## config.mk

```make
export PLATFORM = asap7
export DESIGN_NAME = fibonacci_stream_flat
export DESIGN_NICKNAME = d
export VERILOG_FILES = /design/src/rtl/fibonacci_stream_pkg.sv /design/src/rtl/fibonacci_stream_if.sv /design/src/rtl/fibonacci_stream_clk_division.sv /design/src/rtl/fibonacci_stream.sv /design/src/flat_wrapper.sv
export SDC_FILE = /design/constraint.sdc
export NUM_CORES = 1
export LEC_CHECK = 0
export ABC_AREA = 1
export BUFFER_PORTS_ARGS = -buffer_cell BUFx3_ASAP7_75t_R
export CAP_MARGIN = 20
export CORE_MARGIN = 3
export CORE_UTILIZATION = 49
export CORNER = WC
export DETAILED_ROUTE_END_ITERATION = 12
export GPL_TIMING_DRIVEN = 0
export PLACE_DENSITY = 0.8
export SETUP_SLACK_MARGIN = 30.0
export SLEW_MARGIN = 40
export SYNTH_ARGS = -nofsm -noshare
export SYNTH_HDL_FRONTEND = slang
export SYNTH_SLANG_ARGS = --single-unit
```

## constraint.sdc

```tcl
# times in ps, capacitances in fF
create_clock -name clk -period 1310 [get_ports clk]
set_clock_uncertainty 15 [all_clocks]
set_input_delay 65.5 -clock clk [delete_from_list [all_inputs] [get_ports clk]]
set_output_delay 65.5 -clock clk [all_outputs]
set_load 10 [all_outputs]
```

## src/rtl/fibonacci_stream_pkg.sv

```systemverilog
// fibonacci_stream_pkg: shared state encoding and sizing helpers for the Fibonacci stream generator.
package fibonacci_stream_pkg;
  typedef enum logic [1:0] {ST_IDLE, ST_RUN, ST_FINISH} state_t;
  function automatic int cnt_bits(input int n);
    return (n > 1) ? $clog2(n) : 1;
  endfunction
endpackage

```

## src/rtl/fibonacci_stream_if.sv

```systemverilog
// fibonacci_stream_if: valid/ready term stream carrying the term value and its 0-based index.
interface fibonacci_stream_if #(
  parameter int WIDTH = 16,
  parameter int CNT_W = 8
);
  logic [WIDTH-1:0] out_data;
  logic [CNT_W-1:0] out_index;
  logic             out_valid;
  logic             out_ready;
  modport master (output out_data, output out_index, output out_valid, input out_ready);
  modport slave (input out_data, input out_index, input out_valid, output out_ready);
endinterface

```

## src/rtl/fibonacci_stream_clk_division.sv

```systemverilog
// clk_division: one-cycle clken every DECIMATION cycles, first pulse DECIMATION-1 cycles after rst.
module clk_division
  import fibonacci_stream_pkg::*;
#(
  parameter int DECIMATION = 16
) (
  input  logic clk,
  input  logic rst,
  output logic clken
);
  localparam int CW = cnt_bits(DECIMATION);
  localparam logic [CW-1:0] LAST = CW'(DECIMATION - 1);
  logic [CW-1:0] cnt_q, cnt_d;
  assign clken = cnt_q == LAST;
  always_comb cnt_d = clken ? '0 : cnt_q + 1'b1;
  always_ff @(posedge clk) cnt_q <= rst ? '0 : cnt_d;
endmodule

```

## src/rtl/fibonacci_stream.sv

```systemverilog
// fibonacci_stream: programmable-length, run-time-seeded Fibonacci-type sequence on a valid/ready stream.
module fibonacci_stream
  import fibonacci_stream_pkg::*;
#(
  parameter int WIDTH      = 16,
  parameter int CNT_W      = 8,
  parameter int DECIMATION = 16
) (
  input  logic                 clk,
  input  logic                 reset,
  input  logic                 start,
  input  logic                 stop,
  input  logic [WIDTH-1:0]     seed_a,
  input  logic [WIDTH-1:0]     seed_b,
  input  logic [CNT_W-1:0]     num_terms,
  input  logic                 mode_stop,
  fibonacci_stream_if.master   out,
  output logic                 busy,
  output logic                 done,
  output logic                 overflow
);
  state_t           state_q, state_d;
  logic [WIDTH-1:0] a_q, a_d, b_q, b_d, data_q, data_d;
  logic [CNT_W-1:0] idx_q, idx_d, n_q, n_d, index_q, index_d;
  logic             bovf_q, bovf_d, mode_q, mode_d, valid_q, valid_d, ovf_q, ovf_d;
  logic [WIDTH:0]   sum;
  logic             tick, start_acc, accept, last;
  assign start_acc = state_q == ST_IDLE && start && !stop;
  // Divider restarts on an accepted start so the first term lands DECIMATION cycles later.
  clk_division #(.DECIMATION(DECIMATION)) u_div (
    .clk   (clk),
    .rst   (reset | start_acc),
    .clken (tick)
  );
  assign sum    = {1'b0, a_q} + {1'b0, b_q};
  assign accept = valid_q && out.out_ready;
  assign last   = accept && index_q == n_q - 1'b1;
  always_comb begin
    state_d = state_q;
    a_d     = a_q;
    b_d     = b_q;
    bovf_d  = bovf_q;
    idx_d   = idx_q;
    n_d     = n_q;
    mode_d  = mode_q;
    data_d  = data_q;
    index_d = index_q;
    valid_d = valid_q;
    ovf_d   = ovf_q;
    case (state_q)
      ST_IDLE: begin
        valid_d = 1'b0;
        if (start_acc) begin
          a_d     = seed_a;
          b_d     = seed_b;
          bovf_d  = 1'b0;
          idx_d   = '0;
          ovf_d   = 1'b0;
          n_d     = num_terms;
          mode_d  = mode_stop;
          state_d = num_terms == '0 ? ST_FINISH : ST_RUN;
        end
      end
      ST_RUN: begin
        if (stop) begin
          valid_d = 1'b0;
          state_d = ST_IDLE;
        end else if (last) begin
          valid_d = 1'b0;
          state_d = ST_FINISH;
        end else if (tick && (!valid_q || accept)) begin
          // A term built from a carried sum is withheld entirely in stop mode.
          if (mode_q && bovf_q) begin
            ovf_d   = 1'b1;
            valid_d = 1'b0;
            state_d = ST_FINISH;
          end else begin
            data_d  = b_q;
            index_d = idx_q;
            valid_d = 1'b1;
            ovf_d   = ovf_q | bovf_q;
            a_d     = b_q;
            b_d     = sum[WIDTH-1:0];
            bovf_d  = sum[WIDTH];
            idx_d   = idx_q + 1'b1;
          end
        end else if (accept) begin
          valid_d = 1'b0;
        end
      end
      default: begin
        valid_d = 1'b0;
        state_d = ST_IDLE;
      end
    endcase
  end
  always_ff @(posedge clk) begin
    if (reset) begin
      state_q <= ST_IDLE;
      a_q     <= '0;
      b_q     <= '0;
      bovf_q  <= 1'b0;
      idx_q   <= '0;
      n_q     <= '0;
      mode_q  <= 1'b0;
      data_q  <= '0;
      index_q <= '0;
      valid_q <= 1'b0;
      ovf_q   <= 1'b0;
    end else begin
      state_q <= state_d;
      a_q     <= a_d;
      b_q     <= b_d;
      bovf_q  <= bovf_d;
      idx_q   <= idx_d;
      n_q     <= n_d;
      mode_q  <= mode_d;
      data_q  <= data_d;
      index_q <= index_d;
      valid_q <= valid_d;
      ovf_q   <= ovf_d;
    end
  end
  assign out.out_data  = data_q;
  assign out.out_index = index_q;
  assign out.out_valid = valid_q;
  assign busy          = state_q != ST_IDLE;
  assign done          = state_q == ST_FINISH;
  assign overflow      = ovf_q;
endmodule

```

## src/flat_wrapper.sv

```systemverilog
// flat-port wrapper written by rule: the top's interface ports become plain ports
module fibonacci_stream_flat import fibonacci_stream_pkg::*;
#(
  parameter int WIDTH      = 16,
  parameter int CNT_W      = 8,
  parameter int DECIMATION = 16
)
  (clk, reset, start, stop, seed_a, seed_b, num_terms, mode_stop, busy, done, overflow, out_out_data, out_out_index, out_out_valid, out_out_ready);
  fibonacci_stream_if #(.WIDTH(WIDTH), .CNT_W(CNT_W)) out_i ();
  input  logic clk;
  input  logic reset;
  input  logic start;
  input  logic stop;
  input  logic [WIDTH-1:0] seed_a;
  input  logic [WIDTH-1:0] seed_b;
  input  logic [CNT_W-1:0] num_terms;
  input  logic mode_stop;
  output logic busy;
  output logic done;
  output logic overflow;
  output wire logic [$bits(out_i.out_data)-1:0] out_out_data;
  output wire logic [$bits(out_i.out_index)-1:0] out_out_index;
  output wire logic [$bits(out_i.out_valid)-1:0] out_out_valid;
  input wire logic [$bits(out_i.out_ready)-1:0] out_out_ready;
  assign out_out_data = out_i.out_data;
  assign out_out_index = out_i.out_index;
  assign out_out_valid = out_i.out_valid;
  assign out_i.out_ready = out_out_ready;
  fibonacci_stream #(.WIDTH(WIDTH), .CNT_W(CNT_W), .DECIMATION(DECIMATION)) u_core (.clk(clk), .reset(reset), .start(start), .stop(stop), .seed_a(seed_a), .seed_b(seed_b), .num_terms(num_terms), .mode_stop(mode_stop), .out(out_i), .busy(busy), .done(done), .overflow(overflow));
endmodule
```

## asap7_excerpts/config.mk

```make
# Excerpt of asap7/config.mk
# A value set with ?= is a default, which the design's own settings replace.
export DONT_USE_CELLS          = *x1p*_ASAP7* *xp*_ASAP7*
export DONT_USE_CELLS          += SDF* ICG*
export MIN_ROUTING_LAYER       ?= M2
export MIN_CLK_ROUTING_LAYER   ?= M4
export MAX_ROUTING_LAYER       ?= M7
```

## asap7_excerpts/tech.lef

```lef
# Excerpt of asap7/lef/asap7_tech_1x_201209.lef
LAYER M1
  TYPE ROUTING ;
  DIRECTION VERTICAL ;
  PITCH 0.036 ;
  WIDTH 0.018 ;
END M1
LAYER M2
  TYPE ROUTING ;
  DIRECTION HORIZONTAL ;
  WIDTH 0.018 ;
  PITCH 0.045 0.036 ;
END M2
LAYER M3
  TYPE ROUTING ;
  DIRECTION VERTICAL ;
  PITCH 0.036 ;
  WIDTH 0.018 ;
END M3
LAYER M4
  TYPE ROUTING ;
  DIRECTION HORIZONTAL ;
  PITCH 0.048 ;
  WIDTH 0.024 ;
END M4
LAYER M5
  TYPE ROUTING ;
  DIRECTION VERTICAL ;
  PITCH 0.048 ;
  WIDTH 0.024 ;
END M5
LAYER M6
  TYPE ROUTING ;
  DIRECTION HORIZONTAL ;
  PITCH 0.064 ;
  WIDTH 0.032 ;
END M6
LAYER M7
  TYPE ROUTING ;
  DIRECTION VERTICAL ;
  PITCH 0.064 ;
  WIDTH 0.032 ;
  TYPE ROUTING ;
  DIRECTION VERTICAL ;
END M7
# Excerpt of asap7/lef/asap7sc7p5t_28_R_1x_220121a.lef
SITE asap7sc7p5t
  CLASS CORE ;
  SIZE 0.054 BY 0.270 ;
END asap7sc7p5t
```

## asap7_excerpts/setRC.tcl

```tcl
# Excerpt of asap7/setRC.tcl
# Resistance in kohm and capacitance in fF, per um of wire. Final timing uses extracted values instead.
set_layer_rc -layer M2 -resistance 4.62311E-02 -capacitance 1.84542E-01
set_layer_rc -layer M3 -resistance 3.63251E-02 -capacitance 1.53955E-01
set_layer_rc -layer M4 -resistance 2.03083E-02 -capacitance 1.89434E-01
set_layer_rc -layer M5 -resistance 1.93005E-02 -capacitance 1.71593E-01
set_layer_rc -layer M6 -resistance 1.18619E-02 -capacitance 1.76146E-01
set_layer_rc -layer M7 -resistance 1.25311E-02 -capacitance 1.47030E-01
set_wire_rc -signal -resistance 3.23151E-02 -capacitance 1.73323E-01
set_wire_rc -clock -resistance 5.13971E-02 -capacitance 1.44549E-01
```

## asap7_excerpts/cells.lib

```liberty
/* Parts of the Liberty data used for synthesis and timing (excerpt, values as in the source).
   Cells: for some kinds of gate, the type with the most instances after synthesis of the first run.
   Some cells of the worst setup path after layout of the first run are included. Delay tables are
   given for some arcs of that path, cut to the rows and columns near its slews and loads. All files
   have the units and conditions of the first. Other cells, attributes and tables are omitted. */
/* asap7/lib/NLDM/asap7sc7p5t_AO_RVT_SS_nldm_211120.lib.gz */
library (asap7sc7p5t_AO_RVT_SS_nldm_211120) {
  delay_model : table_lookup;
  capacitive_load_unit (1,ff);
  leakage_power_unit : "1pW";
  time_unit : "1ps";
  voltage_unit : "1V";
  nom_temperature : 100;
  nom_voltage : 0.63;
  operating_conditions (PVT_0P63V_100C) {
    process : 1;
    temperature : 100;
    voltage : 0.63;
  }
  lu_table_template (delay_template_7x7_x1) {
    variable_1 : input_net_transition;
    variable_2 : total_output_net_capacitance;
  }
  cell (AOI21x1_ASAP7_75t_R) {
    area : 0.11664;
    pin (Y) {
      direction : output;
      function : "(!A1 * !B) + (!A2 * !B)";
      timing () {
        related_pin : "A2";
        timing_sense : negative_unate;
        timing_type : combinational;
        cell_fall (delay_template_7x7_x1) {
          index_1 ("20, 40");
          index_2 ("2.88, 5.76");
          values ( \
            "24.4116, 37.0325", \
            "29.6529, 42.3561" \
          );
        }
      }
    }
    pin (A1) {
      direction : input;
      capacitance : 1.02945;
    }
    pin (A2) {
      direction : input;
      capacitance : 0.885352;
    }
    pin (B) {
      direction : input;
      capacitance : 1.06635;
    }
  }
}
/* asap7/lib/NLDM/asap7sc7p5t_INVBUF_RVT_SS_nldm_220122.lib.gz */
library (asap7sc7p5t_INVBUF_RVT_SS_nldm_211120) {
  cell (INVx1_ASAP7_75t_R) {
    area : 0.04374;
    leakage_power () {
      value : 707.158;
    }
    pin (Y) {
      direction : output;
      function : "!A";
    }
    pin (A) {
      direction : input;
      capacitance : 0.578766;
    }
  }
}
/* asap7/lib/NLDM/asap7sc7p5t_OA_RVT_SS_nldm_211120.lib.gz */
library (asap7sc7p5t_OA_RVT_SS_nldm_211120) {
  lu_table_template (delay_template_7x7_x1) {
    variable_1 : input_net_transition;
    variable_2 : total_output_net_capacitance;
  }
  cell (OAI21x1_ASAP7_75t_R) {
    area : 0.11664;
    leakage_power () {
      value : 1909.21;
    }
    pin (Y) {
      direction : output;
      function : "(!A1 * !A2) + (!B)";
      timing () {
        related_pin : "A2";
        timing_sense : negative_unate;
        timing_type : combinational;
        cell_fall (delay_template_7x7_x1) {
          index_1 ("80, 160, 320");
          index_2 ("1.44, 2.88");
          values ( \
            "29.6402, 38.1555", \
            "39.1273, 50.472", \
            "51.7722, 67.3985" \
          );
        }
      }
    }
    pin (A1) {
      direction : input;
      capacitance : 1.02824;
    }
    pin (A2) {
      direction : input;
      capacitance : 0.874367;
    }
    pin (B) {
      direction : input;
      capacitance : 1.16756;
    }
  }
}
/* asap7/lib/NLDM/asap7sc7p5t_SEQ_RVT_SS_nldm_220123.lib */
library (asap7sc7p5t_SEQ_RVT_SS_nldm_220123) {
  lu_table_template (delay_template_7x7) {
    variable_1 : input_net_transition;
    variable_2 : total_output_net_capacitance;
  }
  cell (DFFHQNx1_ASAP7_75t_R) {
    area : 0.2916;
    leakage_power () {
      value : 3148.24;
    }
    pin (QN) {
      direction : output;
      function : "IQN";
      timing () {
        related_pin : "CLK";
        timing_sense : non_unate;
        timing_type : rising_edge;
        cell_rise (delay_template_7x7) {
          index_1 ("20, 40, 80");
          index_2 ("1.44, 2.88, 5.76, 11.52");
          values ( \
            "82.0118, 94.5251, 115.641, 153.635", \
            "88.81, 101.323, 122.435, 160.434", \
            "99.1698, 111.686, 132.8, 170.79" \
          );
        }
      }
    }
    pin (CLK) {
      direction : input;
      capacitance : 0.446638;
    }
    pin (D) {
      direction : input;
      capacitance : 0.524726;
    }
    ff (IQN,IQNN) {
      clocked_on : "CLK";
      next_state : "!D";
    }
  }
}
/* asap7/lib/NLDM/asap7sc7p5t_SIMPLE_RVT_SS_nldm_211120.lib.gz */
library (asap7sc7p5t_SIMPLE_RVT_SS_nldm_211120) {
  lu_table_template (delay_template_7x7_x1) {
    variable_1 : input_net_transition;
    variable_2 : total_output_net_capacitance;
  }
  cell (AND2x2_ASAP7_75t_R) {
    area : 0.08748;
    pin (Y) {
      direction : output;
      function : "(A * B)";
      timing () {
        related_pin : "B";
        timing_sense : positive_unate;
        timing_type : combinational;
        cell_fall (delay_template_7x7_x1) {
          index_1 ("10, 20, 40");
          index_2 ("1.44, 2.88, 5.76");
          values ( \
            "30.1334, 34.8366, 42.7967", \
            "33.7086, 38.4094, 46.3877", \
            "40.9098, 45.5245, 53.4123" \
          );
        }
      }
    }
    pin (A) {
      direction : input;
      capacitance : 0.447496;
    }
    pin (B) {
      direction : input;
      capacitance : 0.490388;
    }
  }
  cell (NAND2x1_ASAP7_75t_R) {
    area : 0.08748;
    pin (Y) {
      direction : output;
      function : "(!A) + (!B)";
      timing () {
        related_pin : "A";
        timing_sense : negative_unate;
        timing_type : combinational;
        cell_rise (delay_template_7x7_x1) {
          index_1 ("10, 20, 40");
          index_2 ("0.72, 1.44");
          values ( \
            "16.7544, 21.5823", \
            "20.3222, 25.1208", \
            "27.0473, 32.5429" \
          );
        }
      }
    }
    pin (A) {
      direction : input;
      capacitance : 0.924899;
    }
    pin (B) {
      direction : input;
      capacitance : 0.924444;
    }
  }
  cell (NOR2x1_ASAP7_75t_R) {
    area : 0.08748;
    pin (Y) {
      direction : output;
      function : "(!A * !B)";
      timing () {
        related_pin : "B";
        timing_sense : negative_unate;
        timing_type : combinational;
        cell_fall (delay_template_7x7_x1) {
          index_1 ("40, 80");
          index_2 ("1.44, 2.88");
          values ( \
            "25.8017, 33.9297", \
            "35.2207, 46.3748" \
          );
        }
      }
    }
    pin (A) {
      direction : input;
      capacitance : 0.940205;
    }
    pin (B) {
      direction : input;
      capacitance : 0.955654;
    }
  }
}
```

; After elaboration in Yosys (flattened, before gate mapping)
; Index checks and enable logic that the tools add are counted.
[totals]
regBits = 82
latch_bits = 0
mem_bits_rw = 0
mem_bits_ro = 0
in_bits = 46
output_inout_bits = 28
mem_count = 0
[classes]
n_addsub = 4
mul = 0
div_mod_pow = 0
order_cmp = 0
eq_ne = 11
shift = 0
n_mux = 39
bitwise = 6
reduce_logical = 21
[ops]
columns = cell, n
row1 = $mux W16, 10
row2 = $pmux W16 S2, 2
row3 = $mux W8, 5
row4 = $add A16 B16 Y17, 1
row5 = $pmux W8 S2, 1
row6 = $mux W1, 12
row7 = $mux W2, 6
row8 = $reduce_and A5 Y1, 2
row9 = $add A8 B1 Y8 const B, 1
row10 = $eq A8 B8 Y1, 1
row11 = $logic_not A8 Y1, 1
row12 = $ne A4 B2 Y1 const B, 2
row13 = $sub A8 B1 Y8 const B, 1
row14 = $logic_and A1 B1 Y1, 6
row15 = $ne A2 B2 Y1 const B, 3
row16 = $reduce_and A6 Y1, 1
row17 = $reduce_bool A2 Y1, 3
row18 = $add A4 B1 Y4 const B, 1
row19 = $eq A4 B4 Y1 const B, 1
row20 = $ne A2 B1 Y1 const B, 2
row21 = $not A1 Y1, 4
row22 = $pmux W1 S2, 2
row23 = $pmux W2 S2, 1
row24 = $reduce_or A4 Y1, 1
row25 = 9 further kinds, 11

; Longest topological paths before layout
; Gate-level depths: netlist of the first run.
[depth]
word_depth = 7
ltp_mapped = 14

; Hierarchy
; From an unflattened synthesis of the first run, not the netlist that was laid out.
[unflattened]
hier_cells = 758
hier_area_um2 = 87.057
[modules_own_cells]
columns = module, instances, cells_per_inst, area_per_inst_um2
row1 = fibonacci_stream, 1, 734, 84.097
row2 = clk_division, 1, 24, 2.960

; Worst setup path before layout of the first run
; OpenSTA, ideal clock, no wires.
[synth_timing]
path_kind = reg-to-reg
startpoint = register u_core.n_q[1]
endpoint = register u_core.index_q[6] (netlist: u_core.out.out_index[6])
setup_time_ps = 30.0
t_arrival_ps = 496.0
t_required_ps = 1265.0
setup_slack_ps = 769.0
path_stages_with_launch = 13
path_cell_list = DFFHQNx1 > NAND2x2 > NOR2x2 > NAND3x1 > XNOR2x2 > NAND2x1 > NOR2x1 > NAND2x2 > NAND2x2 > NOR2x2 > BUFx12f > OAI21x1 > NOR2x2
[synth_between]
elab_chain_cells = 5
[synth_lines]
columns = element, line_no
row1 = "start, declared", fibonacci_stream.sv:24  ; logic [CNT_W-1:0] idx_q, idx_d, n_q, n_d, index_q, index_d;
row2 = "start signal, assigned", fibonacci_stream.sv:116  ; n_q <= n_d;
row3 = $sub A8 B1 Y8, fibonacci_stream.sv:37  ; assign last = accept && index_q == n_q - 1'b1;
row4 = $eq A8 B8 Y1, fibonacci_stream.sv:37
row5 = $logic_and A1 B1 Y1, fibonacci_stream.sv:37
row6 = $not A1 Y1 (no line), -
row7 = $reduce_and A5 Y1 (no line), -
row8 = "end signal, assigned", fibonacci_stream.sv:119  ; index_q <= index_d;
row9 = "end, declared", fibonacci_stream.sv:24
; No other way between the ends.
; A chain may end at the register's enable or synchronous reset.

; Worst setup path in the final report of the first run
[layout_timing]
startpoint = register u_core.b_q[0]
endpoint = register u_core.b_q[11]
[layout_between]
elab_chain_cells = 6
[layout_lines]
columns = element, line_no
row1 = "start, declared", fibonacci_stream.sv:23  ; logic [WIDTH-1:0] a_q, a_d, b_q, b_d, data_q, data_d;
row2 = "start signal, assigned", fibonacci_stream.sv:101  ; b_q <= '0;
row3 = "start signal, assigned", fibonacci_stream.sv:113  ; b_q <= b_d;
row4 = $add A16 B16 Y17, fibonacci_stream.sv:35  ; assign sum = {1'b0, a_q} + {1'b0, b_q};
row5 = $mux W16, fibonacci_stream.sv:73  ; if (mode_q && bovf_q) begin
row6 = $mux W16, fibonacci_stream.sv:71  ; end else if (tick && (!valid_q || accept)) begin
row7 = $mux W16, fibonacci_stream.sv:68  ; end else if (last) begin
row8 = $mux W16, fibonacci_stream.sv:65  ; if (stop) begin
row9 = $pmux W16 S2, fibonacci_stream.sv:50  ; case (state_q)
; No other way between the ends. The select of a mux whose other input is x is not followed.

; Use of the excerpt's cells after synthesis of the first run
[synth_cells_by_type]
columns = cell, n, total_area_um2
row1 = INVx1, 111, 4.855
row2 = OAI21x1, 108, 12.597
row3 = DFFHQNx1, 82, 23.911
row4 = NAND2x1, 63, 5.511
row5 = AOI21x1, 55, 6.415
row6 = NOR2x1, 50, 4.374
row7 = AND2x2, 23, 2.012
row8 = types not in the excerpt (26), 277, 33.272
row9 = total, 769, 92.948

; Slew, load and delay along the final worst setup path of the first run
; With extracted wires. A load is pins plus wire; the timer also models wire resistance, so a delay can differ from the table's value at that load.
[layout_launch]
path_kind = reg-to-reg
launch_clk_at_ps = 96.4
[layout_arcs]
columns = cell, arc, edges, wire_delay_in_ps, input_slew_ps, fanout, load_cap_fF, cell_delay_ps
row1 = DFFHQNx1, CLK->QN, rise->rise, 0.0, 40.9, 4, 3.52, 106.1
row2 = NOR2x1, B->Y, rise->fall, 0.5, 68.8, 1, 1.47, 32.7
row3 = FAx1, CI->CON, fall->rise, 0.1, 32.2, 2, 1.66, 48.1
row4 = INVx1, A->Y, rise->fall, 0.1, 79.9, 2, 2.46, 40.4
row5 = FAx1, CI->CON, fall->rise, 0.2, 44.3, 1, 0.69, 38.9
row6 = INVx1, A->Y, rise->fall, 0.0, 59.0, 2, 1.97, 31.3
row7 = NAND2x1, A->Y, fall->rise, 0.1, 34.5, 1, 1.04, 27.5
row8 = AOI21x1, A2->Y, rise->fall, 0.1, 29.4, 4, 4.87, 35.0
row9 = AOI21x1, A2->Y, fall->rise, 1.3, 56.3, 4, 4.61, 52.5
row10 = OAI21x1, A2->Y, rise->fall, 0.4, 81.2, 2, 1.55, 30.4
row11 = AND2x2, B->Y, fall->fall, 0.1, 33.0, 1, 1.10, 37.3
row12 = OAI21x1, A1->Y, fall->rise, 0.1, 13.7, 1, 1.57, 23.1
row13 = NAND3x1, C->Y, rise->fall, 0.3, 36.4, 1, 1.03, 20.8
row14 = AOI21x1, A2->Y, fall->rise, 0.1, 31.1, 1, 0.58, 20.0
[layout_path_end]
t_arrival_ps = 643.9
t_required_ps = 1366.7
setup_slack_ps = 722.8

==> results.sh, run 1 <==
export IMPL_period_minus_slack_ps=587
export IMPL_dp_hpwl_um=1580
export IMPL_syn_area_per_cell_um2=0.121
export IMPL_ir_drop_mv=0.728
export IMPL_r2r_start="u_core.b_q[0]"
export IMPL_min_period_over_period_pct=44.8
export IMPL_m2Wirelength_um=758
export IMPL_seqCellArea_um2=23.9
export IMPL_place_ws_ps=730
export IMPL_start_util_pct=50.2
export IMPL_grt_pass1_wl_um=2950
export IMPL_setup_viol=0
export IMPL_grt_pass1_vias=5811
export IMPL_utilization_pct=56.5
export IMPL_die_x_um=19.8
export IMPL_setup_worst_path_start_class="register"
export IMPL_worstPathArrival_ps=644
export IMPL_clk_pin_slew_worst_paths_ps=41
export IMPL_grt_ovfl_total=0
export IMPL_crit_type="reg2reg"
export IMPL_worstHoldStart="num_terms[2]"
export IMPL_wl_um=1910
export IMPL_viasPerCell=6.62
export IMPL_final_net_count=906
export IMPL_clock_fmax_mhz=1700
export IMPL_cts_tree="done"
export IMPL_synthTopCellsByCount="INVx1, OAI21x1, DFFHQNx1"
export IMPL_synth_area_um2=92.9
export IMPL_routed_top_layer="M5"
export IMPL_drc=0
export IMPL_dieArea_um2=391
export IMPL_whs_path_depth=3
export IMPL_h_tree_depth=3
export IMPL_synth_seq_area_share_pct=25.7
export IMPL_drtPass1Iterations=4
export IMPL_root_buffer="BUFx4"
export IMPL_hp_class="in2reg"
export IMPL_whs_ps=12.0
export IMPL_drive_above_1_share_pct=29.1
export IMPL_route_m4_wl_um=191
export IMPL_cp_max_fo=4
export IMPL_syn_nets=817
export IMPL_diodes=0
export IMPL_rrSetupSlack_ps=723
export IMPL_clock_latency_ps=98
export IMPL_die_y_um=19.8
export IMPL_maxCapViolCount=0
export IMPL_r2r_end="u_core.b_q[11]"
export IMPL_synthesis_instances=769
export IMPL_syn_to_final_growth_pct=12.6
export IMPL_power_density_nw_per_um2=1360
export IMPL_finalSetupTns_ps=0
export IMPL_async_flop_share_pct=0
export IMPL_rsz0062_at_grt="no"
export IMPL_globalplace_congestion=0.582
export IMPL_num_rows=50
export IMPL_core_area_um2=185
export IMPL_dp_cells=941
export IMPL_instances_no_fill=963
export IMPL_hold_viol=0
export IMPL_cp_end_kind="register"
export IMPL_ys_flop_type="DFFHQNx1"
export IMPL_worst_r2r_path_depth=13
export IMPL_drv_slew=0
export IMPL_multi_input_area_um2=59.0
export IMPL_setup_ws_ps=723
export IMPL_worstMarginPinSlew_ps=149
export IMPL_grt_max_degree=15
export IMPL_synth_area_top_cells="DFFHQNx1, OAI21x1, NAND3x1"
export IMPL_route_m3_wl_um=918
export IMPL_fill_cells=990
export IMPL_outcome="completed"
export IMPL_slew_limit_headroom_pct=53.4
export IMPL_drtIter0Drc=89
export IMPL_leakage_nw=1360
export IMPL_portBuffers=72
export IMPL_cts_setup_buffers=0
export IMPL_crit_required_ps=1367
export IMPL_detail_route_antenna_nets=0
export IMPL_yosysUniqueCellTypes=33
export IMPL_cts_buffers=9
export IMPL_yosysTopAreaCell="DFFHQNx1"
export IMPL_ios=74
export IMPL_synth_warning_count=1
export IMPL_synth_seq_cells=82
export IMPL_avgRoutedWirePerCell_um=1.98
export IMPL_synth_most_common_cell="INVx1"
export IMPL_clk_path_buf_depth=2
export IMPL_min_to="u_core.n_q[2]"
export IMPL_synth_top_area_share_pct=25.7
export IMPL_vias=6377
export IMPL_grt_usage_pct=5.93
export IMPL_cts_sink_count=82
registers in the layout, summed over array words and instances, names as in the netlist:
name	count
u_core.a_q	16
u_core.b_q	16
u_core.out.out_data	16
u_core.idx_q	8
u_core.n_q	8
u_core.out.out_index	8
u_core.u_div.cnt_q	4
u_core.state_q	2
u_core.bovf_q	1
u_core.mode_q	1
u_core.out.out_valid	1
u_core.overflow	1
metrics by stage:
step	cell area, um2	power [mW]
finish	105	0.142
global route	105	0.146
CTS	105	0.142
detailed placement	102	0.102
global placement	102	0.102
floorplan	92.9	0.0964
worst max path at each step:
stage | from | endpoint | slack (ps) | cells after the start
2_1_floorplan | u_core.n_q[1] | u_core.out.out_index[6] | 769 | 12
3_3_place_gp | u_core.n_q[1] | u_core.out.out_data[3] | 734 | 12
3_5_place_dp | u_core.b_q[0] | u_core.b_q[15] | 730 | 13
4_1_cts | u_core.n_q[1] | u_core.out.out_data[2] | 725 | 12
5_1_grt | u_core.b_q[0] | u_core.b_q[15] | 701 | 13
6_report | u_core.b_q[0] | u_core.b_q[11] | 723 | 13
cells by family (layout without fill, tap and decap cells):
group | Yosys count | count (layout) | share of synthesized area, %
buffers and inverters | 164 | 258 | 10.8
AO/OA/AOI/OAI | 219 | 219 | 26.2
XOR/XNOR | 34 | 34 | 5.90
flip-flops | 82 | 82 | 25.7
AND/OR/NAND/NOR | 268 | 268 | 30.9
adder cells (fa/ha/maj) | 2 | 2 | 0.439
per-layer routing:
layer,GRT usage [%],vias to the layer above
M1,-,2651
M2,13.1,3418
M3,11.8,266
M4,2.79,42
M5,1.09,0
M6,0,0
M7,0,-
power breakdown:
group	total [mW]	internal (mW)	switching (mW)
Clock	0.0415	0.0201	0.0213
Combinational	0.0364	0.0159	0.0194
Sequential	0.0639	0.0610	0.00269
cell type report:
class	count	share of cell area [%]
buffer	49	4.72
clock buffer	13	1.63
clock inverter	3	0.307
inverter	115	4.86
multi-input combinational	523	56.4
sequential	82	22.9
tap	100	2.79
timing repair buffer	78	6.44
cells in the final DEF (no fill, tap or decap), drive strengths merged, types with 25 or more instances in the layout:
master | synthesis | layout
DFFHQN | 82 | 82
AND3 | 55 | 55
AO21 | 34 | 34
AOI21 | 55 | 55
NOR2 | 73 | 73
OAI21 | 108 | 108
XOR2 | 25 | 25
BUF | 49 | 140
NAND3 | 45 | 45
NAND2 | 67 | 67
INV | 115 | 118
repair_timing:
| item | 4_1_cts | 5_1_grt |
|---|---|---|
| gates resized for setup | 0 | 0 |
| endpoints found under the hold margin | 5 | 1 |
| hold buffers | 5 | 1 |
worst max-delay path, stage by stage (launching register included):
cell      delay, ps
DFFHQNx1        106
NOR2x1           33
FAx1             48
INVx1            40
FAx1             39
INVx1            31
NAND2x1          28
AOI21x1          35
AOI21x1          53
OAI21x1          30
AND2x2           37
OAI21x1          23
NAND3x1          21
AOI21x1          20
No activity file was read; power rests on OpenSTA's default activity.
==> run 2, diff against run 1 <==
--- a/config.mk
+++ b/config.mk
@@ -5,7 +5,7 @@
 export SDC_FILE = /design/constraint.sdc
 export NUM_CORES = 1
 export LEC_CHECK = 0
-export ABC_AREA = 1
+export ABC_AREA = 0
 export BUFFER_PORTS_ARGS = -buffer_cell BUFx3_ASAP7_75t_R
 export CAP_MARGIN = 20
 export CORE_MARGIN = 3
@@ -13,7 +13,7 @@
 export CORNER = WC
 export DETAILED_ROUTE_END_ITERATION = 12
 export GPL_TIMING_DRIVEN = 0
-export PLACE_DENSITY = 0.8
+export PLACE_DENSITY = 0.81
 export SETUP_SLACK_MARGIN = 30.0
 export SLEW_MARGIN = 40
 export SYNTH_ARGS = -nofsm -noshare
==> constraint.sdc (replaced) <==
# times in ps, capacitances in fF
create_clock -name clk -period 590 [get_ports clk]
set_clock_uncertainty 15 [all_clocks]
set_input_delay 29.5 -clock clk [delete_from_list [all_inputs] [get_ports clk]]
set_output_delay 29.5 -clock clk [all_outputs]
set_load 10 [all_outputs]
==> results.sh, run 2 <==
export IMPL_outcome="finished with violations"
export IMPL_violations="negative setup slack"
export IMPL_rsz0062_at_grt="yes"
export IMPL_hold_viol=0
export IMPL_avgRoutedWirePerCell_um=2.19
export IMPL_worstMarginPinSlew_ps=99.0
export IMPL_vias=5960
export IMPL_grt_ovfl_total=0
export IMPL_setup_viol=43
export IMPL_grt_max_degree=13
export IMPL_globalplace_congestion=0.587
export IMPL_detail_route_antenna_nets=0
export IMPL_clock_latency_ps=97
export IMPL_yosysTopAreaCell="DFFHQNx1"
export IMPL_drtPass1Iterations=4
export IMPL_path_common_cell="FAx1"
export IMPL_path_buf_inv=2
export IMPL_drtIter0Drc=118
export IMPL_synth_top_area_share_pct=31.6
export IMPL_drc=0
export IMPL_async_flop_share_pct=0
export IMPL_clk_path_buf_depth=2
export IMPL_yosysUniqueCellTypes=40
export IMPL_syn_to_final_growth_pct=25.9
export IMPL_start_util_pct=50.4
export IMPL_critPathSlowestCell="DFFHQNx1"
export IMPL_max_stage_delay_ps=92
export IMPL_clk_pin_slew_worst_paths_ps=36
export IMPL_critPathTopFamily="compound AO/OA/AOI/OAI gates"
export IMPL_min_period_over_period_pct=103
export IMPL_dp_hpwl_um=1350
export IMPL_period_minus_slack_ps=608
export IMPL_die_x_um=18.4
export IMPL_portBuffers=72
export IMPL_clock_fmax_mhz=1640
export IMPL_grt_pass1_wl_um=2890
export IMPL_cp_end_kind="register"
export IMPL_route_m4_wl_um=226
export IMPL_h_tree_depth=3
export IMPL_syn_nets=643
export IMPL_viasPerCell=6.99
export IMPL_synth_seq_cells=82
export IMPL_grt_usage_pct=6.59
export IMPL_synthTopCellsByCount="DFFHQNx1, BUFx2, OA211x2"
export IMPL_ios=74
export IMPL_layout_commonest_cell="BUFx3"
export IMPL_layout_common_cells="BUFx3, BUFx2, DFFHQNx1, OA211x2"
export IMPL_final_net_count=806
export IMPL_drive_above_1_share_pct=56.9
export IMPL_rrSetupSlack_ps=-18
export IMPL_worstPathArrival_ps=673
export IMPL_route_m3_wl_um=951
export IMPL_slew_limit_headroom_pct=69.1
export IMPL_diodes=0
export IMPL_crit_type="reg2reg"
export IMPL_crit_required_ps=655
export IMPL_hp_class="in2reg"
export IMPL_cts_buffers=9
export IMPL_cts_tree="done"
export IMPL_maxCapViolCount=0
export IMPL_synthesis_instances=595
export IMPL_num_rows=45
export IMPL_cp_max_fo=4
export IMPL_cts_sink_count=82
export IMPL_fill_cells=711
export IMPL_wl_um=1870
export IMPL_synth_most_common_cell="DFFHQNx1"
export IMPL_synth_area_um2=75.7
export IMPL_root_buffer="BUFx4"
export IMPL_setup_ws_ps=-18.3
export IMPL_leakage_nw=1430
export IMPL_finalPower_mw=0.314
export IMPL_cp_cell_sequence="NOR2x1 -> FAx1 -> INVx1 -> FAx1 -> MAJx2 -> OA221x2 -> AOI211x1 -> AO221x1 -> XNOR2x2 -> NAND2x1 -> AO32x1 -> BUFx3"
export IMPL_ir_drop_mv=1.13
export IMPL_synth_area_top_cells="DFFHQNx1, OA211x2, NAND2x1"
export IMPL_m2Wirelength_um=615
export IMPL_die_y_um=18.4
export IMPL_setup_worst_path_start_class="register"
export IMPL_core_area_um2=150
export IMPL_synth_warning_count=1
export IMPL_ys_flop_type="DFFHQNx1"
export IMPL_dieArea_um2=339
export IMPL_whs_ps=4.86
export IMPL_power_density_nw_per_um2=3300
export IMPL_drv_slew=0
export IMPL_syn_area_per_cell_um2=0.127
export IMPL_synth_seq_area_share_pct=31.6
export IMPL_grt_pass1_vias=5643
-- run 2: cell count changes after synthesis, sizes merged, moves of 38 or more --
cell,before,now
AOI21,55,5
INV,115,64
AND3,55,17
OA211,4,67
NOR2,73,16
NAND3,45,1
OAI21,108,3
-- run 2: where the power goes --
group / leakage, nW / internal (mW) / switching, mW / total [mW]
registers: 216 / 0.139 / 0.00792 / 0.147
clock network: 22.6 / 0.0301 / 0.0440 / 0.0740
logic: 1190 / 0.0502 / 0.0411 / 0.0926
total: 1430 / 0.220 / 0.0930 / 0.314
-- run 2: area by class of cell --
cell class	instances	area, um2	share of cell area [%]
clock buffer	14	1.33	1.39
timing repair buffer	151	13.5	14.2
buffer	81	8.12	8.52
multi-input combinational	369	42.7	44.8
sequential	82	23.9	25.1
inverter	64	2.90	3.05
tap	90	2.62	2.75
clock inverter	2	0.146	0.153
-- run 2: through the flow --
step / utilization [%] / std cells / TNS (ps) / worst slack [ps] / instance area, um2
after detailed placement: 56.5 / 757 / -1410 / -60.6 / 84.9
after global placement: 56.5 / 757 / -1053 / -62.2 / 84.9
after floorplan: - / 595 / -37.5 / -16.8 / 75.9
final: 63.4 / 853 / -321 / -18.3 / 95.3
after CTS: 63.0 / 847 / -87.0 / -20.3 / 94.6
after global routing: 63.4 / 853 / -1092 / -36.0 / 95.3
-- run 2: cells by family (layout without fill, tap and decap cells) --
group	Yosys count	count (layout)	share of synthesized area (%)
adder cells (fa/ha/maj)	17	17	3.14
buffers and inverters	145	312	12.6
AO/OA/AOI/OAI	147	147	24.8
XOR/XNOR	34	34	7.21
flip-flops	82	82	31.6
AND/OR/NAND/NOR	170	171	20.7
-- run 2: routing by layer --
layer	track usage, %	share of wire [%]
M6	0	0
M3	13.9	51
M5	2.10	4.1
M2	12.9	33
M7	0	0
M4	2.96	12
-- run 2: worst register-to-register path, stage by stage, from the launching register on --
cell,delay (ps)
DFFHQNx1,92
NOR2x1,32
FAx1,37
INVx1,29
FAx1,41
MAJx2,56
OA221x2,51
AOI211x1,30
AO221x1,66
XNOR2x2,62
NAND2x1,15
AO32x1,42
BUFx3,26
-- run 2: worst paths after layout --
kind                      start              to  cells past startpoint
setup / recovery  u_core.a_q[0]  u_core.b_q[11]                     12
hold / removal        seed_a[9]   u_core.a_q[9]                      5
setup reg to reg  u_core.a_q[0]  u_core.b_q[11]                     12
hold reg to reg   u_core.a_q[2]   u_core.a_q[2]                      1
-- run 2: timing repair --
item                                    CTS  global route
pin swaps                                50            11
gates resized for setup                  78             3
endpoints found under the setup margin   65            65
hold buffers                             40             2
gates cloned                              9             0
endpoints found under the hold margin    35             2
setup buffers                            25             4
